`src/rtl/instruction_fetch_unit.sv`:
```
// instruction_fetch_unit: single-outstanding instruction fetch with PC tracking, IF/ID register and one-entry skid buffer.
module instruction_fetch_unit #(
  parameter int DATA_SIZE = 64,
  parameter logic [DATA_SIZE-1:0] RESET_PC = '0
) (
  input  logic                 clock,
  input  logic                 reset,
  output logic                 mem_rd_en,
  output logic [DATA_SIZE-1:0] mem_addr,
  input  logic                 mem_ack,
  input  logic [31:0]          mem_rd_dat,
  input  logic                 stall,
  input  logic                 flush,
  input  logic                 new_pc_en,
  input  logic [DATA_SIZE-1:0] new_pc,
  output logic                 if_id_valid,
  output logic [31:0]          if_id_inst,
  output logic [DATA_SIZE-1:0] if_id_pc,
  output logic [DATA_SIZE-1:0] if_id_pc_plus4
);
  typedef enum logic [1:0] {FETCH, FULL, DISCARD} state_t;
  localparam logic [31:0] NOP = 32'h0000_0013;
  state_t state, state_n;
  logic [DATA_SIZE-1:0] pc, pc_n, pc4, pending, pending_n, skid_pc, load_pc;
  logic [31:0] skid_inst, load_inst;
  logic skid_we, load;
  assign pc4 = pc + DATA_SIZE'(4);
  assign mem_rd_en = !reset && state != FULL;
  assign mem_addr = pc;
  always_comb begin
    state_n = state;
    pc_n = pc;
    pending_n = pending;
    skid_we = 1'b0;
    load = 1'b0;
    load_inst = mem_rd_dat;
    load_pc = pc;
    case (state)
      FETCH:
        if (mem_ack) begin
          if (new_pc_en) pc_n = new_pc;
          else begin
            pc_n = pc4;
            if (if_id_valid && stall) begin
              skid_we = 1'b1;
              state_n = FULL;
            end else load = 1'b1;
          end
        end else if (new_pc_en) begin
          pending_n = new_pc;
          state_n = DISCARD;
        end
      FULL:
        if (new_pc_en) begin
          pc_n = new_pc;
          state_n = FETCH;
        end else if (!stall) begin
          load = 1'b1;
          load_inst = skid_inst;
          load_pc = skid_pc;
          state_n = FETCH;
        end
      DISCARD:
        // the last redirect wins, including one coincident with the ack
        if (mem_ack) begin
          pc_n = new_pc_en ? new_pc : pending;
          state_n = FETCH;
        end else if (new_pc_en) pending_n = new_pc;
      default: state_n = FETCH;
    endcase
  end
  always_ff @(posedge clock) begin
    if (reset) begin
      state <= FETCH;
      pc <= RESET_PC;
      pending <= RESET_PC;
      skid_inst <= NOP;
      skid_pc <= '0;
      if_id_valid <= 1'b0;
      if_id_inst <= NOP;
      if_id_pc <= '0;
      if_id_pc_plus4 <= DATA_SIZE'(4);
    end else begin
      state <= state_n;
      pc <= pc_n;
      pending <= pending_n;
      if (skid_we) begin
        skid_inst <= mem_rd_dat;
        skid_pc <= pc;
      end
      if (new_pc_en || flush) begin
        if_id_valid <= 1'b0;
        if_id_inst <= NOP;
      end else if (!(stall && if_id_valid)) begin
        if_id_valid <= load;
        if (load) begin
          if_id_inst <= load_inst;
          if_id_pc <= load_pc;
          if_id_pc_plus4 <= load_pc + DATA_SIZE'(4);
        end
      end
    end
  end
endmodule
```
`config.mk`:
```
export PLATFORM = ihp-sg13g2
export DESIGN_NAME = instruction_fetch_unit
export DESIGN_NICKNAME = d
export VERILOG_FILES = /design/src/rtl/instruction_fetch_unit.sv
export SDC_FILE = /design/constraint.sdc
export NUM_CORES = 1
export LEC_CHECK = 0
export BUFFER_PORTS_ARGS = -buffer_cell sg13g2_buf_2
export CORE_ASPECT_RATIO = 0.8
export CORE_MARGIN = 25
export CORE_UTILIZATION = 25
export CTS_CLUSTER_DIAMETER = 200
export DETAILED_ROUTE_END_ITERATION = 10
export SLEW_MARGIN = 20
export SYNTH_ARGS = -nofsm -noshare
export SYNTH_HDL_FRONTEND = slang
export SYNTH_SLANG_ARGS = --single-unit
```
`constraint.sdc`:
```
create_clock -name clock -period 2.3 [get_ports clock]
set_input_delay 0.345 -clock clock [delete_from_list [all_inputs] [get_ports clock]]
set_output_delay 0.345 -clock clock [all_outputs]
set_load 0.005 [all_outputs]
```
==> out/metrics.cfg, run 1 <==
[sta]
final.period_utilization_pct = 91.3
drv_fanout = 0
clock-skew-final_ps = 12.2
setup_viol = 0
slew_violations = 0
fin_crit_ps = 2100
relSlewSlack_pct = 81.8
fmax_mhz = 476
fin_hold_ws_ps = 224
worst_pin_slew_ps = 457
finalSetupTns_ps = 0
rsz0062_at_grt = false
hold_violations = 0

[place]
port_buffers = 327
dpl_cell_area_sq_um = 46000
globalplace.congestion = 0.521
dpl.hpwl_mm = 103

[clock_tree]
clk_latency_ps = 300
cts_resized = 0
cts_tree = built
holdBufCountCts = 0
cts.sinks = 385
clockRootBuffer = buf_16
path_clk_slew_ps = 30
numCtsBuffers = 58
clock_path_buffers = 3
htreeDepth = 3
postCtsSetupBuffers = 0

[final_layout]
nets = 3649
drive_above_1_share_pct = 12.2
nFillCells = 10714
finalInstanceArea_sq_um = 49000
fin_util_pct = 30.9
area_growth_pct = 22.1
antenna_cells = 0

[outcome]
status = complete, no violations

[floorplan]
n_tap_cell = 0
num_rows = 94
dieWidth_um = 498
dieArea_sq_um = 203000
ios = 328
core_region_area_sq_um = 159000
die_height_um = 408
initial_core_util_pct = 25.3

[synthesis]
syn_avg_cell_area_sq_um = 14.7
synth_area_sq_um = 40200
yosysSeqAreaShare_pct = 47.0
yosys_register_bits = 385
yosys.cell_types.count = 34
yosys_warnings = 1
synthCells = 2735

[global_routing]
metal2_usage_pct = 14.7
grt_util_metal4_pct = 0.0327
grt.metal3_usage_pct = 15.0
gr-total-overflow = 0
antenna_found_initial = 0
grt_max_degree = 9
grt-busiest-layer = Metal3
first_global_vias = 21605
grt_use_total_pct = 7.49
grt_pass1_wl_mm = 171

[drt]
wl_per_cell_um = 34.2
drc = 0
routed_wl_mm = 121
viasPerCell = 5.84
drt_iter0_markers = 1051
drtPass1Iterations = 7
ant_nets = 0
num_vias = 20742

[worst_setup_path]
crit_top_cell = buf_1
start_kind = register
end_kind = register
cp_data_required_time_ps = 2450
worst-path-max-fanout = 8
crit_path_cell_trace = nor2b_1 > nand2_1 > buf_2 > buf_1 > buf_1 > buf_1 > mux2_1 > nor2_1 > nor3_1
critical_path_class = register to register
cp_top_family = simple AND/OR/NAND/NOR gates
critPathMaxStageDelay_ps = 360
worstPathArrival_ps = 2250
slowest_stage = nand2_1
cp_num_buf_inv = 4

[power_and_ir_drop]
p_leak_uw = 7.06
p_per_area_nw_per_um2 = 347
peakVddDrop_v = 0.0183
pwr-share-seq_pct = 55.4
p_sw_uw = 3100
p_comb_share_pct = 7.3
switching_share_pct = 18.3
pwr-share-clk_pct = 37.4
internal_power_uw = 13900
power_uw = 17000

[flow_run]
drv_cap = 0

[hold_path]
min_path_type = primary input to register

-- Yosys cell counts (all sizes together) --
master	instances	area (sq um)
nand2	471	3420
dfrbpq	385	18900
a21oi	329	2990
buf	318	2590
nor2	278	2020
o21ai	256	2320
nor3	142	1320
nand3	89	807
mux2	83	1510
nor2b	64	581
xor2	52	755
xnor2	45	653
or2	35	318
nand4	33	359
nand2b	26	236
inv	24	131
and2	23	209
nor4	21	272
a21o	13	165
a221oi	13	189
and4	12	174
and3	7	88.9
nand3b	7	88.9
a22oi	5	54.2
or3	2	25.4
or4	1	14.5
tiehi	1	7.26
-- power groups by stage --
stage | clock (uW) | sequential, uW | combinational [uW]
2_1_floorplan | 0 | 9420 | 742
3_3_place_gp | 0 | 9480 | 1220
3_5_place_dp | 0 | 9480 | 1230
4_1_cts | 6370 | 9410 | 1230
5_1_grt | 6620 | 9430 | 1380
6_report | 6350 | 9410 | 1230
-- routing by layer --
metal	wire length, um	vias to the layer above
Metal3	66900	366
Metal4	2430	6
Metal5	230	-
Metal2	51900	9670
Metal1	-	10700
-- path summary, 6_finish.rpt --
path | slack, ps | from | endpoint | depth (start not counted)
hold reg to reg | 290 | if_id_pc_plus4[16] | if_id_pc_plus4[16] | 2
hold / removal | 220 | mem_rd_dat[30] | skid_inst[30] | 3
setup reg to reg | 200 | state[0] | if_id_inst[23] | 9
setup / recovery | 200 | state[0] | if_id_inst[23] | 9
-- state kept, by name (all words and copies together), names as in the netlist --
signal,count
if_id_pc,64
mem_addr,64
pending,64
skid_pc,64
if_id_pc_plus4,62
if_id_inst,32
skid_inst,32
state,2
if_id_valid,1
-- cell usage in the layout (no fill, tap or decap), types with 33 or more instances in the layout --
master and instances:
a21oi_1 328, tiehi 385, nand4_1 33, dfrbpq_1 385, nand3_1 89, nor2_1 276, mux2_1 83, or2_1 35
nor2b_1 64, buf_1 328, buf_2 353, xor2_1 52, o21ai_1 256, buf_16 66, nor3_1 138, nand2_1 471
xnor2_1 45
-- worst register-to-register path: stages (launching register included) --
cell	delay, ps
dfrbpq_1	190
nor2b_1	280
nand2_1	360
buf_2	200
buf_1	210
buf_1	180
buf_1	210
mux2_1	180
nor2_1	40
nor3_1	120
-- cell families (layout without fill, tap and decap cells) --
logic type | after synthesis | count (layout) | share of synthesized area, %
buffers and inverters | 342 | 777 | 6.79
muxes | 83 | 83 | 3.75
other | 1 | 385 | 0.0181
and+or+nand+nor | 1211 | 1211 | 24.7
xor gates and xnor gates | 97 | 97 | 3.51
AOI/OAI and AO/OA | 616 | 616 | 14.2
DFF | 385 | 385 | 47.0
-- metrics by stage --
stage | worst slack, ps | std cells
final | 200 | 3554
after global routing | 43.4 | 3554
after CTS | 213 | 3554
after detailed placement | 131 | 3487
after global placement | 184 | 3487
after floorplan | 473 | 3119
-- final cells by class --
type | instances | area (sq um) | area share, %
sequential | 385 | 18900 | 38.5
multi-input combinational | 2007 | 18600 | 37.9
timing repair buffer | 686 | 5690 | 11.6
clock buffer | 66 | 2990 | 6.10
tie | 385 | 2790 | 5.70
inverter | 24 | 131 | 0.266
clock inverter | 1 | 5.44 | 0.0111
Power figures use the tool's default switching activity.
==> inputs of run 2 (changes only) <==
--- a/config.mk
+++ b/config.mk
@@ -11,6 +11,7 @@
 export CORE_UTILIZATION = 25
 export CTS_CLUSTER_DIAMETER = 200
 export DETAILED_ROUTE_END_ITERATION = 10
+export RECOVER_POWER = 50
 export SLEW_MARGIN = 20
 export SYNTH_ARGS = -nofsm -noshare
 export SYNTH_HDL_FRONTEND = slang
==> constraint.sdc (replaced) <==
create_clock -name clock -period 2.3 [get_ports clock]
set_input_delay 0.345 -clock clock [delete_from_list [all_inputs] [get_ports clock]]
set_output_delay 0.345 -clock clock [all_outputs]
set_load 0.05 [all_outputs]
==> out/metrics.cfg, run 2 (synthesized netlist as in run 1, its figures left out) <==
[drt]
drtPass1Iterations = 5  ; was 7
drt_iter0_markers = 1053  ; was 1051
num_vias = 20580  ; was 20.7k
routed_wl_mm = 121  ; about the same
drc = 0  ; unchanged
viasPerCell = 5.79  ; was 5.84
wl_per_cell_um = 34.0  ; was 34.2 um
ant_nets = 0  ; unchanged

[clock_tree]
cts.sinks = 385  ; unchanged
clk_latency_ps = 300  ; about the same
htreeDepth = 3  ; unchanged
numCtsBuffers = 58  ; unchanged
holdBufCountCts = 0  ; unchanged
clockRootBuffer = buf_16  ; unchanged
path_clk_slew_ps = 30  ; about the same
clock_path_buffers = 3  ; unchanged
cts_tree = built  ; unchanged

[sta]
worst_slack_ps = 191  ; was 200 ps
final.period_utilization_pct = 91.7  ; was 91.3%
rsz0062_at_grt = false  ; unchanged
hold_violations = 0  ; unchanged
clock-skew-final_ps = 6.41  ; was 12.2 ps
drv_fanout = 0  ; unchanged
finalSetupTns_ps = 0  ; unchanged
setup_viol = 0  ; unchanged
relSlewSlack_pct = 79.7  ; was 81.8%
worst_pin_slew_ps = 508  ; was 457 ps
fmax_mhz = 474  ; was 476 MHz
fin_crit_ps = 2110  ; was 2100 ps
slew_violations = 0  ; unchanged

[global_routing]
grt_use_total_pct = 7.49  ; about the same
grt_pass1_wl_mm = 171  ; about the same
first_global_vias = 21698  ; was 21.6k
antenna_found_initial = 0  ; unchanged
gr-total-overflow = 0  ; unchanged
grt_max_degree = 9  ; unchanged

[final_layout]
fin_util_pct = 30.6  ; was 30.9%
nets = 3652  ; was 3649
antenna_cells = 0  ; unchanged
mostFrequentLayoutCells = 550 x buf_1, 470 x nand2_1, 385 x dfrbpq_1, 385 x tiehi, 328 x a21oi_1  ; was 471 x nand2_1, 385 x dfrbpq_1, 385 x tiehi, 353 x buf_2
finalInstanceArea_sq_um = 48700  ; was 49000 sq um
mostFrequentLayoutCell = buf_1  ; was nand2_1
area_growth_pct = 21.2  ; was 22.1%
drive_above_1_share_pct = 6.07  ; was 12.2%
nFillCells = 10758  ; was 10.7k

[place]
globalplace.congestion = 0.524  ; was 0.521
port_buffers = 327  ; unchanged
pre_cts_ws_ps = 144  ; was 131 ps
dpl.hpwl_mm = 103  ; about the same
dpl_cell_area_sq_um = 46100  ; was 46000 sq um

[worst_setup_path]
end_kind = register  ; unchanged
worstPathArrival_ps = 2250  ; about the same
critical_path_class = register to register  ; unchanged
start_kind = register  ; unchanged
cp_data_required_time_ps = 2440  ; was 2450 ps
worst-path-max-fanout = 8  ; unchanged

[power_and_ir_drop]
p_leak_uw = 7.06  ; about the same
peakVddDrop_v = 0.0129  ; was 0.0183 V
p_per_area_nw_per_um2 = 353  ; was 347 nW/um^2

[floorplan]
initial_core_util_pct = 25.3  ; unchanged
dieArea_sq_um = 203000  ; unchanged
die_height_um = 408  ; unchanged
dieWidth_um = 498  ; unchanged
core_region_area_sq_um = 159000  ; unchanged
num_rows = 94  ; unchanged
n_tap_cell = 0  ; unchanged
ios = 328  ; unchanged

[outcome]
status = complete, no violations  ; unchanged

[hold_path]
min_path_type = primary input to register  ; unchanged

[flow_run]
drv_cap = 0  ; unchanged

==> run 2: cell count changes in the layout (fill, tap and decap cells not counted), sizes merged <==
cell	change
buf	+3
==> run 2: power by group <==
part	switching, uW	total, uW	internal (uW)
Clock	2160	6330	4170
Sequential	122	9410	9290
Combinational	1020	1430	411
==> run 2: through the flow <==
stage | hold slack (ps) | power, uW | instances
6_report | 230 | 17200 | 3557
5_1_grt | 169 | 17600 | 3557
4_1_cts | 172 | 17200 | 3555
3_5_place_dp | 279 | 10900 | 3488
3_3_place_gp | 273 | 10900 | 3488
2_1_floorplan | 277 | 10400 | 3119
==> run 2: per-layer routing <==
metal | global-route usage, % | up-vias | wire length, um
Metal4 | 0 | 9 | 1420
Metal1 | - | 10717 | -
Metal2 | 14.6 | 9562 | 52600
Metal5 | 0 | - | 79
Metal3 | 15.2 | 292 | 66900
==> run 2: repair_timing <==
action	4_1_cts	5_1_grt
setup endpoints to repair	0	7
gates resized for setup	0	1
setup buffers	0	2
==> run 2: cell type report <==
type | instances | area, sq um | share of cell area [%]
Timing Repair Buffer | 689 | 5320 | 10.9
Clock buffer | 66 | 2990 | 6.15
Sequential cell | 385 | 18900 | 38.7
Tie cell | 385 | 2790 | 5.74
Multi-Input combinational cell | 2007 | 18600 | 38.1
Clock inverter | 1 | 5.44 | 0.0112
Inverter | 24 | 131 | 0.268
==> run 2: final timing paths <==
check	depth (start not counted)	endpoint	from	slack, ps
setup / recovery	10	if_id_inst[9]	state[1]	190
hold / removal	3	skid_inst[17]	mem_rd_dat[17]	230
setup reg to reg	10	if_id_inst[9]	state[1]	190
hold reg to reg	2	if_id_pc_plus4[16]	if_id_pc_plus4[16]	280
==> run 2: critical path: stages (launching register included) <==
cell and delay [ps]:
dfrbpq_1 170, buf_1 160, nor2b_1 230, nand2_2 230
buf_1 220, buf_1 230, buf_1 180, buf_1 210
mux2_1 180, nor2_1 30, nor3_1 120
==> inputs of run 3 (changes only) <==
==> constraint.sdc (replaced) <==
create_clock -name clock -period 2.3 [get_ports clock]
set_input_delay 0.345 -clock clock [delete_from_list [all_inputs] [get_ports clock]]
set_output_delay 0.345 -clock clock [all_outputs]
set_load 0.005 [all_outputs]
==> out/metrics.cfg, run 3 (synthesized netlist as in run 1, its figures left out) <==
[worst_setup_path]
worstPathArrival_ps = 2260  ; was 2250 ps
cp_data_required_time_ps = 2460  ; was 2440 ps
end_kind = register  ; unchanged
start_kind = register  ; unchanged
worst-path-max-fanout = 7  ; was 8
critical_path_class = register to register  ; unchanged

[power_and_ir_drop]
p_leak_uw = 7.05  ; was 7.06 uW
peakVddDrop_v = 0.0184  ; was 0.0129 V
p_per_area_nw_per_um2 = 349  ; was 353 nW/um^2

[clock_tree]
clockRootBuffer = buf_16  ; unchanged
cts_tree = built  ; unchanged
numCtsBuffers = 58  ; unchanged
path_clk_slew_ps = 30  ; about the same
clk_latency_ps = 300  ; about the same
cts.sinks = 385  ; unchanged
clock_path_buffers = 3  ; unchanged
postCtsSetupBuffers = 0  ; unchanged
cts_resized = 0  ; unchanged
htreeDepth = 3  ; unchanged
holdBufCountCts = 0  ; unchanged

[drt]
drtPass1Iterations = 7  ; was 5
drc = 0  ; unchanged
num_vias = 20738  ; was 20.6k
wl_metal3_mm = 66.7  ; was 66.9 mm
wl_metal4_mm = 2.70  ; was 1.42 mm
wl_metal2_mm = 51.4  ; was 52.6 mm
ant_nets = 0  ; unchanged
wl_per_cell_um = 34.1  ; was 34.0 um
drt_iter0_markers = 1133  ; was 1053
routed_wl_mm = 121  ; about the same
viasPerCell = 5.84  ; was 5.79

[place]
dpl.hpwl_mm = 103  ; about the same
dp.cells = 3487  ; was 3488
dpl_cell_area_sq_um = 46000  ; was 46100 sq um
port_buffers = 327  ; unchanged
globalplace.congestion = 0.521  ; was 0.524

[final_layout]
mostFrequentLayoutCells = 568 x buf_1, 471 x nand2_1, 385 x dfrbpq_1, 385 x tiehi, 328 x a21oi_1  ; was 550 x buf_1, 470 x nand2_1, 385 x dfrbpq_1, 385 x tiehi, 328 x a21oi_1
fin_util_pct = 30.5  ; was 30.6%
stdcell_count = 3554  ; was 3557
area_growth_pct = 20.9  ; was 21.2%
final-seq-area_sq_um = 18900  ; unchanged
nFillCells = 10809  ; about the same
multi_input_area_sq_um = 18600  ; unchanged
drive_above_1_share_pct = 5.46  ; was 6.07%
nets = 3649  ; was 3652
finalInstanceArea_sq_um = 48600  ; was 48700 sq um
antenna_cells = 0  ; unchanged
mostFrequentLayoutCell = buf_1  ; unchanged

[floorplan]
core_region_area_sq_um = 159000  ; unchanged
num_rows = 94  ; unchanged
die_height_um = 408  ; unchanged
ios = 328  ; unchanged
dieWidth_um = 498  ; unchanged
initial_core_util_pct = 25.3  ; unchanged
dieArea_sq_um = 203000  ; unchanged
n_tap_cell = 0  ; unchanged

[global_routing]
grt_max_degree = 9  ; unchanged
first_global_vias = 21605  ; was 21.7k
grt_use_total_pct = 7.49  ; about the same
grt_pass1_wl_mm = 171  ; about the same
gr-total-overflow = 0  ; unchanged
antenna_found_initial = 1  ; was 0

[hold_path]
min_path_type = primary input to register  ; unchanged

[sta]
finalSetupTns_ps = 0  ; unchanged
fin_crit_ps = 2090  ; was 2110 ps
clock-skew-final_ps = 11.9  ; was 6.41 ps
relSlewSlack_pct = 82.2  ; was 79.7%
worst_pin_slew_ps = 447  ; was 508 ps
slew_violations = 0  ; unchanged
fmax_mhz = 478  ; was 474 MHz
final.period_utilization_pct = 91.0  ; was 91.7%
rsz0062_at_grt = false  ; unchanged
fin_hold_ws_ps = 228  ; was 230 ps
setup_viol = 0  ; unchanged
drv_fanout = 0  ; unchanged
hold_violations = 0  ; unchanged

[outcome]
status = complete, no violations  ; unchanged

[flow_run]
drv_cap = 0  ; unchanged

==> run 3: worst paths after layout <==
path,startpoint,endpoint,slack [ps],depth (start not counted)
setup / recovery,skid_pc[6],if_id_pc_plus4[32],210,10
hold / removal,new_pc[4],pending[4],230,3
setup reg to reg,skid_pc[6],if_id_pc_plus4[32],210,10
hold reg to reg,if_id_pc_plus4[16],if_id_pc_plus4[16],280,2
==> run 3: routing by layer <==
layer / global-route usage, % / share of wire [%] / vias to the layer above
Metal2: 14.7 / 42 / 9623
Metal5: 0.0527 / 0.23 / -
Metal3: 15.0 / 55 / 409
Metal1: - / - / 10694
Metal4: 0.0327 / 2.2 / 12
==> run 3: cell type report <==
| cell class | count | area share (%) |
|---|---|---|
| flip-flops and latches | 385 | 38.8 |
| multi-input cells | 2007 | 38.2 |
| repair buffers | 686 | 10.7 |
| clock buffers | 66 | 6.17 |
| tie cells | 385 | 5.75 |
| inverters | 24 | 0.269 |
| clock inverters | 1 | 0.0112 |
==> run 3: power breakdown <==
| part | total, uW | internal, uW | switching, uW |
|---|---|---|---|
| logic | 1200 | 403 | 796 |
| registers | 9410 | 9290 | 124 |
| clock network | 6340 | 4170 | 2170 |
| total | 17000 | 13900 | 3090 |
==> run 3: worst max-delay path, stage by stage (launching register included) <==
cell and delay (ps):
dfrbpq_1 210, nand3_1 190, nor4_1 320, nand4_1 230
a221oi_1 180, buf_2 170, buf_1 160, nand4_1 160
xor2_1 130, mux2_1 130, o21ai_1 80
==> run 3: through the flow <==
stage / worst slack [ps] / power, uW
global placement: 184 / 10700
global route: 43.4 / 17400
floorplan: 473 / 10200
detailed placement: 131 / 10700
finish: 207 / 17000
CTS: 213 / 17000
